**src/rtl/svm_cpu_lsu_pkg.sv**
```systemverilog
// rtl/svm_cpu_lsu_pkg.sv - opcode, state and access-size types plus opcode decode helpers for the LSU
package svm_cpu_lsu_pkg;

  typedef enum logic [3:0] {
    OP_NOP = 4'd0,
    OP_LB  = 4'd1,
    OP_LBU = 4'd2,
    OP_LH  = 4'd3,
    OP_LHU = 4'd4,
    OP_LW  = 4'd5,
    OP_SB  = 4'd6,
    OP_SH  = 4'd7,
    OP_SW  = 4'd8,
    OP_ALU = 4'd9
  } opcode_t;

  typedef enum logic [1:0] {
    LSU_IDLE,
    LSU_ACCESS,
    LSU_DONE
  } lsu_state_t;

  typedef enum logic [1:0] {
    SIZE_BYTE,
    SIZE_HALF,
    SIZE_WORD
  } access_size_t;

  typedef struct packed {
    logic         valid;
    logic         is_load;
    logic         sgn;
    access_size_t size;
  } op_info_t;

  // valid = 0 marks opcodes the LSU does not service
  function automatic op_info_t decode_op(input opcode_t op);
    op_info_t info;
    info = '0;
    case (op)
      OP_LB:   info = '{valid: 1'b1, is_load: 1'b1, sgn: 1'b1, size: SIZE_BYTE};
      OP_LBU:  info = '{valid: 1'b1, is_load: 1'b1, sgn: 1'b0, size: SIZE_BYTE};
      OP_LH:   info = '{valid: 1'b1, is_load: 1'b1, sgn: 1'b1, size: SIZE_HALF};
      OP_LHU:  info = '{valid: 1'b1, is_load: 1'b1, sgn: 1'b0, size: SIZE_HALF};
      OP_LW:   info = '{valid: 1'b1, is_load: 1'b1, sgn: 1'b0, size: SIZE_WORD};
      OP_SB:   info = '{valid: 1'b1, is_load: 1'b0, sgn: 1'b0, size: SIZE_BYTE};
      OP_SH:   info = '{valid: 1'b1, is_load: 1'b0, sgn: 1'b0, size: SIZE_HALF};
      OP_SW:   info = '{valid: 1'b1, is_load: 1'b0, sgn: 1'b0, size: SIZE_WORD};
      default: info = '0;
    endcase
    return info;
  endfunction

  function automatic logic is_misaligned(input access_size_t size, input logic [1:0] a);
    return ((size == SIZE_HALF) && a[0]) || ((size == SIZE_WORD) && (a != 2'b00));
  endfunction

endpackage

```
**src/rtl/svm_cpu_lsu_lanes.sv**
```systemverilog
// rtl/svm_cpu_lsu_lanes.sv - little-endian byte-lane steering for stores and load extraction/extension
module svm_cpu_lsu_lanes
  import svm_cpu_lsu_pkg::*;
(
  input  access_size_t size,
  input  logic [1:0]   a,
  input  logic [31:0]  store_data,
  input  logic [31:0]  readdata,
  input  logic         sgn,
  output logic [3:0]   byteenable,
  output logic [31:0]  writedata,
  output logic [31:0]  load_data
);

  logic [7:0]  rd_byte;
  logic [15:0] rd_half;

  always_comb begin
    rd_byte    = readdata[{a, 3'b000} +: 8];
    rd_half    = a[1] ? readdata[31:16] : readdata[15:0];
    byteenable = 4'b1111;
    writedata  = store_data;
    load_data  = readdata;
    case (size)
      SIZE_BYTE: begin
        byteenable = 4'b0001 << a;
        writedata  = {4{store_data[7:0]}};
        load_data  = {{24{sgn & rd_byte[7]}}, rd_byte};
      end
      SIZE_HALF: begin
        byteenable = a[1] ? 4'b1100 : 4'b0011;
        writedata  = {2{store_data[15:0]}};
        load_data  = {{16{sgn & rd_half[15]}}, rd_half};
      end
      default: begin
        byteenable = 4'b1111;
        writedata  = store_data;
        load_data  = readdata;
      end
    endcase
  end

endmodule

```
**src/rtl/svm_cpu_lsu.sv**
```systemverilog
// rtl/svm_cpu_lsu.sv - load/store unit driving the data-side Avalon-MM port
// Optional alignment trap enabled by SVM_LSU_ALIGN_CHECK_EN (adds misaligned_o).
module svm_cpu_lsu
  import svm_cpu_lsu_pkg::*;
#(
  parameter int ADDR_W = 32
) (
  input  logic              clk,
  input  logic              reset_i,
  input  logic              start_i,
  input  opcode_t           op_i,
  input  logic [ADDR_W-1:0] effective_address_i,
  input  logic [31:0]       store_data_i,
  output logic              busy_o,
  output logic              done_o,
  output logic [31:0]       load_data_o,
  output logic [ADDR_W-1:0] avm_address_o,
  output logic              avm_read_o,
  output logic              avm_write_o,
  output logic [3:0]        avm_byteenable_o,
  output logic [31:0]       avm_writedata_o,
  input  logic [31:0]       avm_readdata_i,
  input  logic              avm_waitrequest_i
`ifdef SVM_LSU_ALIGN_CHECK_EN
  ,
  output logic              misaligned_o
`endif
);

  lsu_state_t        state_q, state_d;
  op_info_t          info_in, info_q;
  logic [ADDR_W-1:0] addr_q;
  logic [3:0]        be_q;
  logic [31:0]       wd_q;
  logic [31:0]       load_q;
  logic              accept;
  logic              misalign_in;

  access_size_t      lane_size;
  logic [1:0]        lane_a;
  logic              lane_sgn;
  logic [3:0]        lane_be;
  logic [31:0]       lane_wd;
  logic [31:0]       lane_ld;

  assign info_in = decode_op(op_i);
  assign accept  = (state_q == LSU_IDLE) && start_i && info_in.valid;

`ifdef SVM_LSU_ALIGN_CHECK_EN
  logic mis_q;
  assign misalign_in = is_misaligned(info_in.size, effective_address_i[1:0]);
`else
  assign misalign_in = 1'b0;
`endif

  // In IDLE the lanes shape the incoming store; afterwards they extract the load
  assign lane_size = (state_q == LSU_IDLE) ? info_in.size : info_q.size;
  assign lane_a    = (state_q == LSU_IDLE) ? effective_address_i[1:0] : addr_q[1:0];
  assign lane_sgn  = (state_q == LSU_IDLE) ? info_in.sgn : info_q.sgn;

  svm_cpu_lsu_lanes u_lanes (
    .size       (lane_size),
    .a          (lane_a),
    .store_data (store_data_i),
    .readdata   (avm_readdata_i),
    .sgn        (lane_sgn),
    .byteenable (lane_be),
    .writedata  (lane_wd),
    .load_data  (lane_ld)
  );

  always_ff @(posedge clk or posedge reset_i) begin
    if (reset_i) begin
      state_q <= LSU_IDLE;
    end else begin
      state_q <= state_d;
    end
  end

  always_comb begin
    state_d = state_q;
    case (state_q)
      LSU_IDLE:   if (accept) state_d = misalign_in ? LSU_DONE : LSU_ACCESS;
      LSU_ACCESS: if (!avm_waitrequest_i) state_d = LSU_DONE;
      LSU_DONE:   state_d = LSU_IDLE;
      default:    state_d = LSU_IDLE;
    endcase
  end

  always_ff @(posedge clk or posedge reset_i) begin
    if (reset_i) begin
      info_q <= '0;
      addr_q <= '0;
      be_q   <= '0;
      wd_q   <= '0;
      load_q <= '0;
    end else begin
      if (accept) begin
        info_q <= info_in;
        addr_q <= effective_address_i;
        be_q   <= lane_be;
        wd_q   <= lane_wd;
      end
      if ((state_q == LSU_ACCESS) && !avm_waitrequest_i && info_q.is_load) begin
        load_q <= lane_ld;
      end
    end
  end

`ifdef SVM_LSU_ALIGN_CHECK_EN
  always_ff @(posedge clk or posedge reset_i) begin
    if (reset_i) begin
      mis_q <= 1'b0;
    end else if (accept) begin
      mis_q <= misalign_in;
    end
  end
`endif

  always_comb begin
    busy_o           = (state_q == LSU_ACCESS);
    done_o           = (state_q == LSU_DONE);
    avm_read_o       = (state_q == LSU_ACCESS) && info_q.is_load;
    avm_write_o      = (state_q == LSU_ACCESS) && !info_q.is_load;
    avm_address_o    = {addr_q[ADDR_W-1:2], 2'b00};
    avm_byteenable_o = be_q;
    avm_writedata_o  = wd_q;
    load_data_o      = load_q;
`ifdef SVM_LSU_ALIGN_CHECK_EN
    misaligned_o     = (state_q == LSU_DONE) && mis_q;
`endif
  end

endmodule

```
**config.mk**
```make
export PLATFORM = ihp-sg13g2
export DESIGN_NAME = svm_cpu_lsu
export DESIGN_NICKNAME = d
export VERILOG_FILES = /design/src/rtl/svm_cpu_lsu_pkg.sv /design/src/rtl/svm_cpu_lsu_lanes.sv /design/src/rtl/svm_cpu_lsu.sv
export SDC_FILE = /design/constraint.sdc
export NUM_CORES = 1
export LEC_CHECK = 0
export BUFFER_PORTS_ARGS = -buffer_cell sg13g2_buf_2
export CAP_MARGIN = 10
export CORE_ASPECT_RATIO = 0.7
export CORE_MARGIN = 17
export CORE_UTILIZATION = 30
export CTS_CLUSTER_SIZE = 6
export DETAILED_ROUTE_END_ITERATION = 12
export SLEW_MARGIN = 15
export SYNTH_ARGS = -nofsm -noshare
export SYNTH_HDL_FRONTEND = slang
export SYNTH_HIERARCHICAL = 1
export SYNTH_SLANG_ARGS = --single-unit
```
**constraint.sdc**
```tcl
create_clock -name clk -period 4.39 [get_ports clk]
set_input_delay 0.439 -clock clk [delete_from_list [all_inputs] [get_ports clk]]
set_output_delay 0.439 -clock clk [all_outputs]
set_load 0.02 [all_outputs]
```
==> flow_metrics.env, run 1 <==
export IMPL_final_cells=711
export IMPL_r2r_end="addr_q[7]"
export IMPL_worst_slack_ns=2.44
export IMPL_finalWirelength_mm=23.8
export IMPL_slowest_delay_ns=0.27
export IMPL_slew_violations=0
export IMPL_cp_common_cell="buf_1"
export IMPL_startpoint_type="input port"
export IMPL_finalCriticalPeriod_ns=1.95
export IMPL_place_hpwl_mm=19.7
export IMPL_synth_seq_cells=106
export IMPL_remaining_drc_errors=0
export IMPL_reg2regPathDepth=9
export IMPL_slowest_stage="buf_1"
export IMPL_n_antenna_cell=0
export IMPL_final_util=0.383
export IMPL_leakagePower_uw=1.32
export IMPL_final_cell_mix="206 x buf_2, 121 x mux2_1, 106 x dfrbpq_1"
export IMPL_critPathCapture="addr_q[7]"
export IMPL_firstDrtPassIters=4
export IMPL_min_from="avm_waitrequest_i"
export IMPL_syn_to_final_growth_pct=23.6
export IMPL_rows=39
export IMPL_ys_types=34
export IMPL_cp_arrival_ns=2.13
export IMPL_worst_pin_slew_ns=0.431
export IMPL_layout_commonest_cell="buf_2"
export IMPL_slew_headroom=0.828
export IMPL_num_vias=4098
export IMPL_power_per_cell_area_nw_per_um2=322
export IMPL_cts_root_buffer="buf_8"
export IMPL_gp_congestion=0.582
export IMPL_antenna_found_initial=0
export IMPL_max_freq_ghz=0.514
export IMPL_violations="fanout limit"
export IMPL_die_w_um=251
export IMPL_final_nets=811
export IMPL_vdd_drop_max_mv=2.92
export IMPL_start_util=0.310
export IMPL_cts_made_buffers=17
export IMPL_cts_setup_buffers=0
export IMPL_io_buffers=205
export IMPL_synth_seq_area_share=0.524
export IMPL_finalSetupViolCount=0
export IMPL_rrSetupSlack_ns=2.46
export IMPL_avgViaCountPerCell=5.76
export IMPL_critical_path_required_ns=4.58
export IMPL_fin_skew_ns=0.0142
export IMPL_overflow=0
export IMPL_grt_start_max_net_pins=17
export IMPL_clockBufferDepth=2
export IMPL_drt_first_iter_violations=153
export IMPL_clkLatencyLatePin_ns=0.31
export IMPL_dp_cells=688
export IMPL_tns_ns=0
export IMPL_outcome="finished, violations left"
export IMPL_worst_setup_path_type="input port to flip-flop"
export IMPL_coreArea_um2=32000
export IMPL_synthCells=501
export IMPL_finalPower_uw=3940
export IMPL_cts_hold_buffers=0
export IMPL_hold_class="input port to flip-flop"
export IMPL_place_ws_ns=2.12
export IMPL_hold_viol_final=0
export IMPL_grt_pass1_wl_mm=34.3
export IMPL_crit_start="op_i[2]"
export IMPL_cts_tree="built"
export IMPL_grt_total_usage=0.0668
export IMPL_io_pins=208
export IMPL_design_die_area_um2=46800
export IMPL_htreeDepth=4
export IMPL_cp_max_fo=8
export IMPL_grt_pass1_vias=4533
export IMPL_reg2reg_from="state_q[0]"
export IMPL_drv_fanout=1
export IMPL_maxCapViolations=0
export IMPL_cts_clk_slew_worst_paths_ns=0.03
export IMPL_wl_per_cell_um=33.5
export IMPL_drtAntennaViolNets=0
export IMPL_fin_crit_sh=0.443
export IMPL_cts_sinks=106
export IMPL_rsz0062_at_grt="false"
export IMPL_taps=0
export IMPL_yosysWarnings=4
export IMPL_chipHeight_um=186
export IMPL_synth_avg_cell_area_um2=19.8
export IMPL_cp_end_kind="flip-flop"
export IMPL_cts_repair_resized=0
export IMPL_cp_cell_sequence="buf_2, or3_1, xnor2_1, nand2_2, buf_2, buf_1, buf_1, buf_1, mux2_1"
export IMPL_synth_area_um2=9910
export IMPL_drive_above_1_share=0.325
[worst min path at each step]
| stage | slack, ns | end | depth (start not counted) |
|---|---|---|---|
| global route | 0.28 | state_q[1] | 2 |
| floorplan | 0.28 | info_q[0] | 2 |
| detailed placement | 0.30 | info_q[0] | 2 |
| global placement | 0.29 | info_q[0] | 2 |
| CTS | 0.26 | state_q[1] | 2 |
| finish | 0.28 | state_q[1] | 2 |
[cells in the mapped netlist]
cell,instances,area share
and4_1,1,0.0015
a221oi_1,4,0.0059
nand4_1,1,0.0011
buf_8,1,0.0024
or2_1,2,0.0018
nand2b_1,3,0.0027
mux2_1,121,0.22
nor3_1,1,0.00092
inv_1,25,0.014
xnor2_1,1,0.0015
and2_1,4,0.0037
buf_4,10,0.015
buf_16,2,0.0092
a21oi_1,15,0.014
nand2_1,34,0.025
nand2_2,1,0.0011
nor2b_1,18,0.016
nor2b_2,2,0.0026
a22oi_1,18,0.020
nor2_1,13,0.0095
dfrbpq_1,106,0.52
or3_1,1,0.0013
and2_2,1,0.0011
buf_1,49,0.036
a21o_1,16,0.020
o21ai_1,35,0.032
nor3_2,1,0.0016
nand2b_2,1,0.0015
tielo,1,0.00073
nand3b_1,1,0.0013
buf_2,7,0.0064
nor2_2,2,0.0022
xor2_1,1,0.0015
nand3_1,2,0.0018
[worst max-delay path: cells and delay by family]
kind / cells / cell delay [ns]
xor gates and xnor gates: 1 / 0.13
muxes: 1 / 0.22
and+or+nand+nor: 2 / 0.31
buffers and inverters: 5 / 1.03
[metrics by stage]
| step | cell area [µm²] | hold slack [ns] |
|---|---|---|
| after global routing | 12200 | 0.276 |
| after global placement | 11500 | 0.295 |
| after detailed placement | 11500 | 0.303 |
| final | 12200 | 0.280 |
| after CTS | 12200 | 0.257 |
| after floorplan | 9920 | 0.276 |
[cell type report]
class	count	area, µm²
Clock buffer	17	749
Fill cell	1982	19700
Sequential cell	106	5190
Tie cell	2	14.5
Clock inverter	6	32.7
Inverter	25	136
Timing Repair Buffer	255	2220
Multi-Input combinational cell	300	3900
[state kept, by name, summed over array words and instances, names as in the netlist]
register	count
addr_q	32
avm_writedata_o	32
state_q	2
info_q	4
avm_byteenable_o	4
load_data_o	32
[routing by layer]
| layer | up-vias | wire length (µm) | track usage |
|---|---|---|---|
| Metal2 | 1876 | 11200 | 0.142 |
| Metal4 | 0 | 106 | 0 |
| Metal5 | - | 0 | 0 |
| Metal1 | 2186 | - | - |
| Metal3 | 36 | 12600 | 0.127 |
[logic make-up (layout without fill, tap and decap cells)]
group,count (synthesis),after routing,synth area share
mux,121,121,0.221
flops,106,106,0.524
buf+inv,94,303,0.0822
simple gates,89,89,0.0771
compound gates,88,88,0.0918
xor+xnor,2,2,0.00293
other cells,1,2,0.000732
[power by group]
| group | total, µW | switching, µW | internal, µW |
|---|---|---|---|
| clock | 840 | 289 | 550 |
| combinational | 1120 | 593 | 528 |
| sequential | 1980 | 141 | 1840 |
Power figures use the tool's default switching activity.
==> run 2, diff against run 1 <==
==> constraint.sdc (replaced) <==
create_clock -name clk -period 2 [get_ports clk]
set_input_delay 0.2 -clock clk [delete_from_list [all_inputs] [get_ports clk]]
set_output_delay 0.2 -clock clk [all_outputs]
set_load 0.02 [all_outputs]
==> flow_metrics.env, run 2 (synthesized netlist as in run 1, its figures left out) <==
export IMPL_grt_pass1_vias=4657
export IMPL_cts_made_buffers=17
export IMPL_cp_max_fo=8
export IMPL_cp_arrival_ns=1.85
export IMPL_slew_headroom=0.830
export IMPL_maxCapViolations=0
export IMPL_syn_to_final_growth_pct=24.9
export IMPL_worst_slack_ns=0.328
export IMPL_cpLargestDelayFamily="simple AND/OR/NAND/NOR gates"
export IMPL_slew_violations=0
export IMPL_power_frac_seq=0.502
export IMPL_power_frac_comb=0.287
export IMPL_power_share_switching=0.259
export IMPL_cts_setup_buffers=0
export IMPL_r2r_end="load_data_o[30]"
export IMPL_hold_viol_final=0
export IMPL_drtAntennaViolNets=0
export IMPL_clockBufferDepth=2
export IMPL_cts_repair_resized=0
export IMPL_final_cell_mix="213 x buf_2, 121 x mux2_1, 106 x dfrbpq_1"
export IMPL_startpoint_type="flip-flop"
export IMPL_crit_start="state_q[0]"
export IMPL_slowest_delay_ns=0.22
export IMPL_cts_hold_buffers=0
export IMPL_cp_common_cell="mux2_1"
export IMPL_num_vias=4115
export IMPL_cp_end_kind="flip-flop"
export IMPL_max_freq_ghz=0.598
export IMPL_reg2regPathDepth=9
export IMPL_start_util=0.310
export IMPL_critPathBufInv=1
export IMPL_chipHeight_um=186
export IMPL_leakagePower_uw=1.31
export IMPL_vdd_drop_max_mv=8.14
export IMPL_switchingPower_uw=2240
export IMPL_fill_cells=2014
export IMPL_outcome="finished, violations left"
export IMPL_cts_sinks=106
export IMPL_cp_cell_sequence="or2_1, nor3_1, a21o_1, nor2_2, mux2_1, nand3_1, buf_2, o21ai_1, mux2_1"
export IMPL_layout_commonest_cell="buf_2"
export IMPL_wl_metal3_mm=13.1
export IMPL_io_buffers=205
export IMPL_die_w_um=251
export IMPL_finalWirelength_mm=24.0
export IMPL_path_depth=9
export IMPL_internal_power_uw=6420
export IMPL_io_pins=208
export IMPL_cts_root_buffer="buf_8"
export IMPL_place_ws_ns=0.238
export IMPL_taps=0
export IMPL_finalSetupViolCount=0
export IMPL_rsz0062_at_grt="false"
export IMPL_slowest_stage="a21o_1"
export IMPL_avgViaCountPerCell=5.71
export IMPL_rrSetupSlack_ns=0.33
export IMPL_worst_setup_path_type="flip-flop to flip-flop"
export IMPL_htreeDepth=4
export IMPL_violations="fanout limit"
export IMPL_critPathCapture="load_data_o[30]"
export IMPL_clkLatencyLatePin_ns=0.31
export IMPL_min_from="avm_waitrequest_i"
export IMPL_coreArea_um2=32000
export IMPL_power_per_cell_area_nw_per_um2=700
export IMPL_gp_congestion=0.584
export IMPL_antenna_found_initial=0
export IMPL_drv_fanout=1
export IMPL_finalCriticalPeriod_ns=1.67
export IMPL_critical_path_required_ns=2.18
export IMPL_grt_pass1_wl_mm=34.8
export IMPL_firstDrtPassIters=4
export IMPL_tns_ns=0
export IMPL_reg2reg_from="state_q[0]"
export IMPL_fin_skew_ns=0.0141
export IMPL_wl_per_cell_um=33.3
export IMPL_metal4_length_um=61
export IMPL_final_nets=821
export IMPL_remaining_drc_errors=0
export IMPL_drt_first_iter_violations=123
export IMPL_wl_metal2_mm=10.9
export IMPL_worst_pin_slew_ns=0.426
export IMPL_clockPowerShare=0.211
export IMPL_grt_start_max_net_pins=17
export IMPL_cts_tree="built"
export IMPL_hold_class="input port to flip-flop"
export IMPL_cts_clk_slew_worst_paths_ns=0.03
export IMPL_n_antenna_cell=0
export IMPL_fin_crit_sh=0.836
export IMPL_overflow=0
export IMPL_drive_above_1_share=0.338
export IMPL_rows=39
export IMPL_finalPower_uw=8670
export IMPL_design_die_area_um2=46800
export IMPL_grt_total_usage=0.0675
export IMPL_place_hpwl_mm=20.1
run 2: worst min-delay path by stage:
stage,end,slack (ns),cells after the start
after floorplan,state_q[1],0.26,1
after detailed placement,info_q[0],0.31,2
final,state_q[1],0.04,2
after global placement,info_q[0],0.30,2
after CTS,state_q[1],0.03,2
after global routing,addr_q[31],0.03,2
run 2: power groups by stage:
stage / combinational (µW) / clock (µW) / sequential (µW)
2_1_floorplan: 1270 / 0 / 4630
5_1_grt: 2680 / 1960 / 4430
4_1_cts: 2520 / 1870 / 4370
3_3_place_gp: 2510 / 0 / 4380
6_report: 2480 / 1830 / 4350
3_5_place_dp: 2520 / 0 / 4380
run 2: area by class of cell:
class                      instances  area [µm²]  area share
inverter                          25         138      0.0111
timing repair buffer             265        2360       0.190
tie                                2        14.5     0.00117
clock inverter                     6        32.7     0.00264
multi-input combinational        300        3900       0.315
sequential                       106        5190       0.419
clock buffer                      17         749      0.0605
run 2: metal layers:
layer   global-route usage  vias to the layer above  share of wire
Metal5                   0                        -              0
Metal2               0.136                     1884           0.45
Metal1                   -                     2214              -
Metal3               0.133                       17           0.54
Metal4                   0                        0         0.0025
run 2: per-stage QoR:
stage | util | area [µm²] | hold slack (ns) | cells
4_1_cts | 0.387 | 12400 | 0.0253 | 721
3_5_place_dp | 0.363 | 11600 | 0.306 | 698
3_3_place_gp | 0.363 | 11600 | 0.298 | 698
5_1_grt | 0.387 | 12400 | 0.0311 | 721
6_report | 0.387 | 12400 | 0.0438 | 721
2_1_floorplan | - | 9920 | 0.256 | 502
==> run 3, diff against run 2 <==
==> constraint.sdc (replaced) <==
create_clock -name clk -period 1.7 [get_ports clk]
set_input_delay 0.17 -clock clk [delete_from_list [all_inputs] [get_ports clk]]
set_output_delay 0.17 -clock clk [all_outputs]
set_load 0.02 [all_outputs]
==> flow_metrics.env, run 3 (synthesized netlist as in run 1, its figures left out) <==
export IMPL_outcome="finished, violations left"
export IMPL_violations="fanout limit"
export IMPL_syn_to_final_growth_pct=25.0
export IMPL_cts_made_buffers=17
export IMPL_htreeDepth=4
export IMPL_design_die_area_um2=46800
export IMPL_place_hpwl_mm=20.3
export IMPL_cts_hold_buffers=0
export IMPL_hold_class="input port to flip-flop"
export IMPL_firstDrtPassIters=4
export IMPL_grt_start_max_net_pins=17
export IMPL_grt_pass1_vias=4672
export IMPL_coreArea_um2=32000
export IMPL_fin_skew_ns=0.0126
export IMPL_vdd_drop_max_mv=7.42
export IMPL_power_share_switching=0.258
export IMPL_overflow=0
export IMPL_avgViaCountPerCell=5.68
export IMPL_rsz0062_at_grt="false"
export IMPL_cp_end_kind="flip-flop"
export IMPL_power_frac_seq=0.502
export IMPL_final_area_um2=12400
export IMPL_slowest_stage="dfrbpq_1"
export IMPL_antenna_found_initial=0
export IMPL_maxCapViolations=0
export IMPL_cp_arrival_ns=1.71
export IMPL_clkLatencyLatePin_ns=0.31
export IMPL_wl_metal3_mm=13.3
export IMPL_metal4_length_um=95
export IMPL_remaining_drc_errors=0
export IMPL_power_per_cell_area_nw_per_um2=822
export IMPL_slew_violations=0
export IMPL_worst_setup_path_type="flip-flop to flip-flop"
export IMPL_wl_per_cell_um=33.4
export IMPL_gp_congestion=0.582
export IMPL_taps=0
export IMPL_cts_root_buffer="buf_8"
export IMPL_finalSetupViolCount=0
export IMPL_chipHeight_um=186
export IMPL_n_antenna_cell=0
export IMPL_drtAntennaViolNets=0
export IMPL_dp_cells=705
export IMPL_cts_tree="built"
export IMPL_wl_metal2_mm=11.0
export IMPL_slowest_delay_ns=0.20
export IMPL_worst_pin_slew_ns=0.253
export IMPL_dpl_cell_area_um2=11600
export IMPL_drt_first_iter_violations=155
export IMPL_grt_total_usage=0.0680
export IMPL_io_pins=208
export IMPL_tns_ns=0
export IMPL_cts_sinks=106
export IMPL_finalWirelength_mm=24.3
export IMPL_rows=39
export IMPL_final_nets=828
export IMPL_drive_above_1_share=0.331
export IMPL_num_vias=4134
export IMPL_cp_cell_sequence="or2_1, nor3_1, a21o_1, buf_1, nor2b_1, o21ai_1, buf_1, nand2_1, nand2_1, mux2_1"
export IMPL_cts_setup_buffers=0
export IMPL_grt_pass1_wl_mm=35.1
export IMPL_internal_power_uw=7560
export IMPL_start_util=0.310
export IMPL_cts_clk_slew_worst_paths_ns=0.03
export IMPL_clockPowerShare=0.211
export IMPL_clockBufferDepth=2
export IMPL_final_cell_mix="214 x buf_2, 121 x mux2_1, 106 x dfrbpq_1"
export IMPL_final_cells=728
export IMPL_drv_fanout=1
export IMPL_cp_max_fo=8
export IMPL_slew_headroom=0.899
export IMPL_switchingPower_uw=2630
export IMPL_critical_path_required_ns=1.88
export IMPL_io_buffers=205
export IMPL_finalCriticalPeriod_ns=1.53
export IMPL_cts_repair_resized=0
export IMPL_layout_commonest_cell="buf_2"
export IMPL_hold_viol_final=0
export IMPL_startpoint_type="flip-flop"
export IMPL_die_w_um=251
export IMPL_power_frac_comb=0.287
export IMPL_fin_crit_sh=0.899
export IMPL_max_freq_ghz=0.654
export IMPL_leakagePower_uw=1.31
[run 3: path summary, 6_finish.rpt]
check | from | end | slack, ns | cells after the start
max in group asynchronous | reset_i | load_data_o[20] | 1.06 | 4
worst min-delay path | avm_waitrequest_i | state_q[1] | 0.01 | 2
worst max-delay path | state_q[0] | load_data_o[4] | 0.17 | 10
worst max register to register | state_q[0] | load_data_o[4] | 0.17 | 10
worst min register to register | info_q[0] | info_q[0] | 0.31 | 2
min in group asynchronous | reset_i | addr_q[11] | 0.16 | 2
[run 3: layout make-up]
class | instances | area [µm²]
clock buffers | 17 | 749
repair buffers | 272 | 2370
tie cells | 2 | 14.5
fillers | 1982 | 19600
clock inverters | 6 | 32.7
inverters | 25 | 138
multi-input cells | 300 | 3900
flip-flops and latches | 106 | 5190
[run 3: critical path, delay by kind of cell, from the launching register on]
| family | cells | cell delay (ns) |
|---|---|---|
| DFF | 1 | 0.20 |
| and+or+nand+nor | 5 | 0.53 |
| muxes | 1 | 0.09 |
| AOI/OAI and AO/OA | 2 | 0.27 |
| buffers and inverters | 2 | 0.34 |
[run 3: stage by stage]
| stage | power (µW) | util | hold slack, ns | setup slack, ns |
|---|---|---|---|---|
| after floorplan | 6940 | - | 0.226 | 0.336 |
| after global placement | 8110 | 0.363 | 0.298 | 0.159 |
| after detailed placement | 8130 | 0.363 | 0.305 | 0.115 |
| after CTS | 10300 | 0.388 | 0.000462 | 0.174 |
| after global routing | 10700 | 0.388 | 0.0126 | 0.0128 |
| final | 10200 | 0.388 | 0.0122 | 0.171 |
[run 3: layer usage]
layer	GRT usage	vias to the layer above	share of wire
Metal4	0	0	0.0039
Metal1	-	2223	-
Metal3	0.135	25	0.55
Metal2	0.137	1886	0.45
Metal5	0	-	0
[run 3: power groups by stage]
stage	Clock, µW	Combinational (µW)	Sequential (µW)
2_1_floorplan	0	1490	5450
3_3_place_gp	0	2960	5150
3_5_place_dp	0	2980	5150
4_1_cts	2200	2980	5140
5_1_grt	2290	3180	5210
6_report	2150	2930	5120
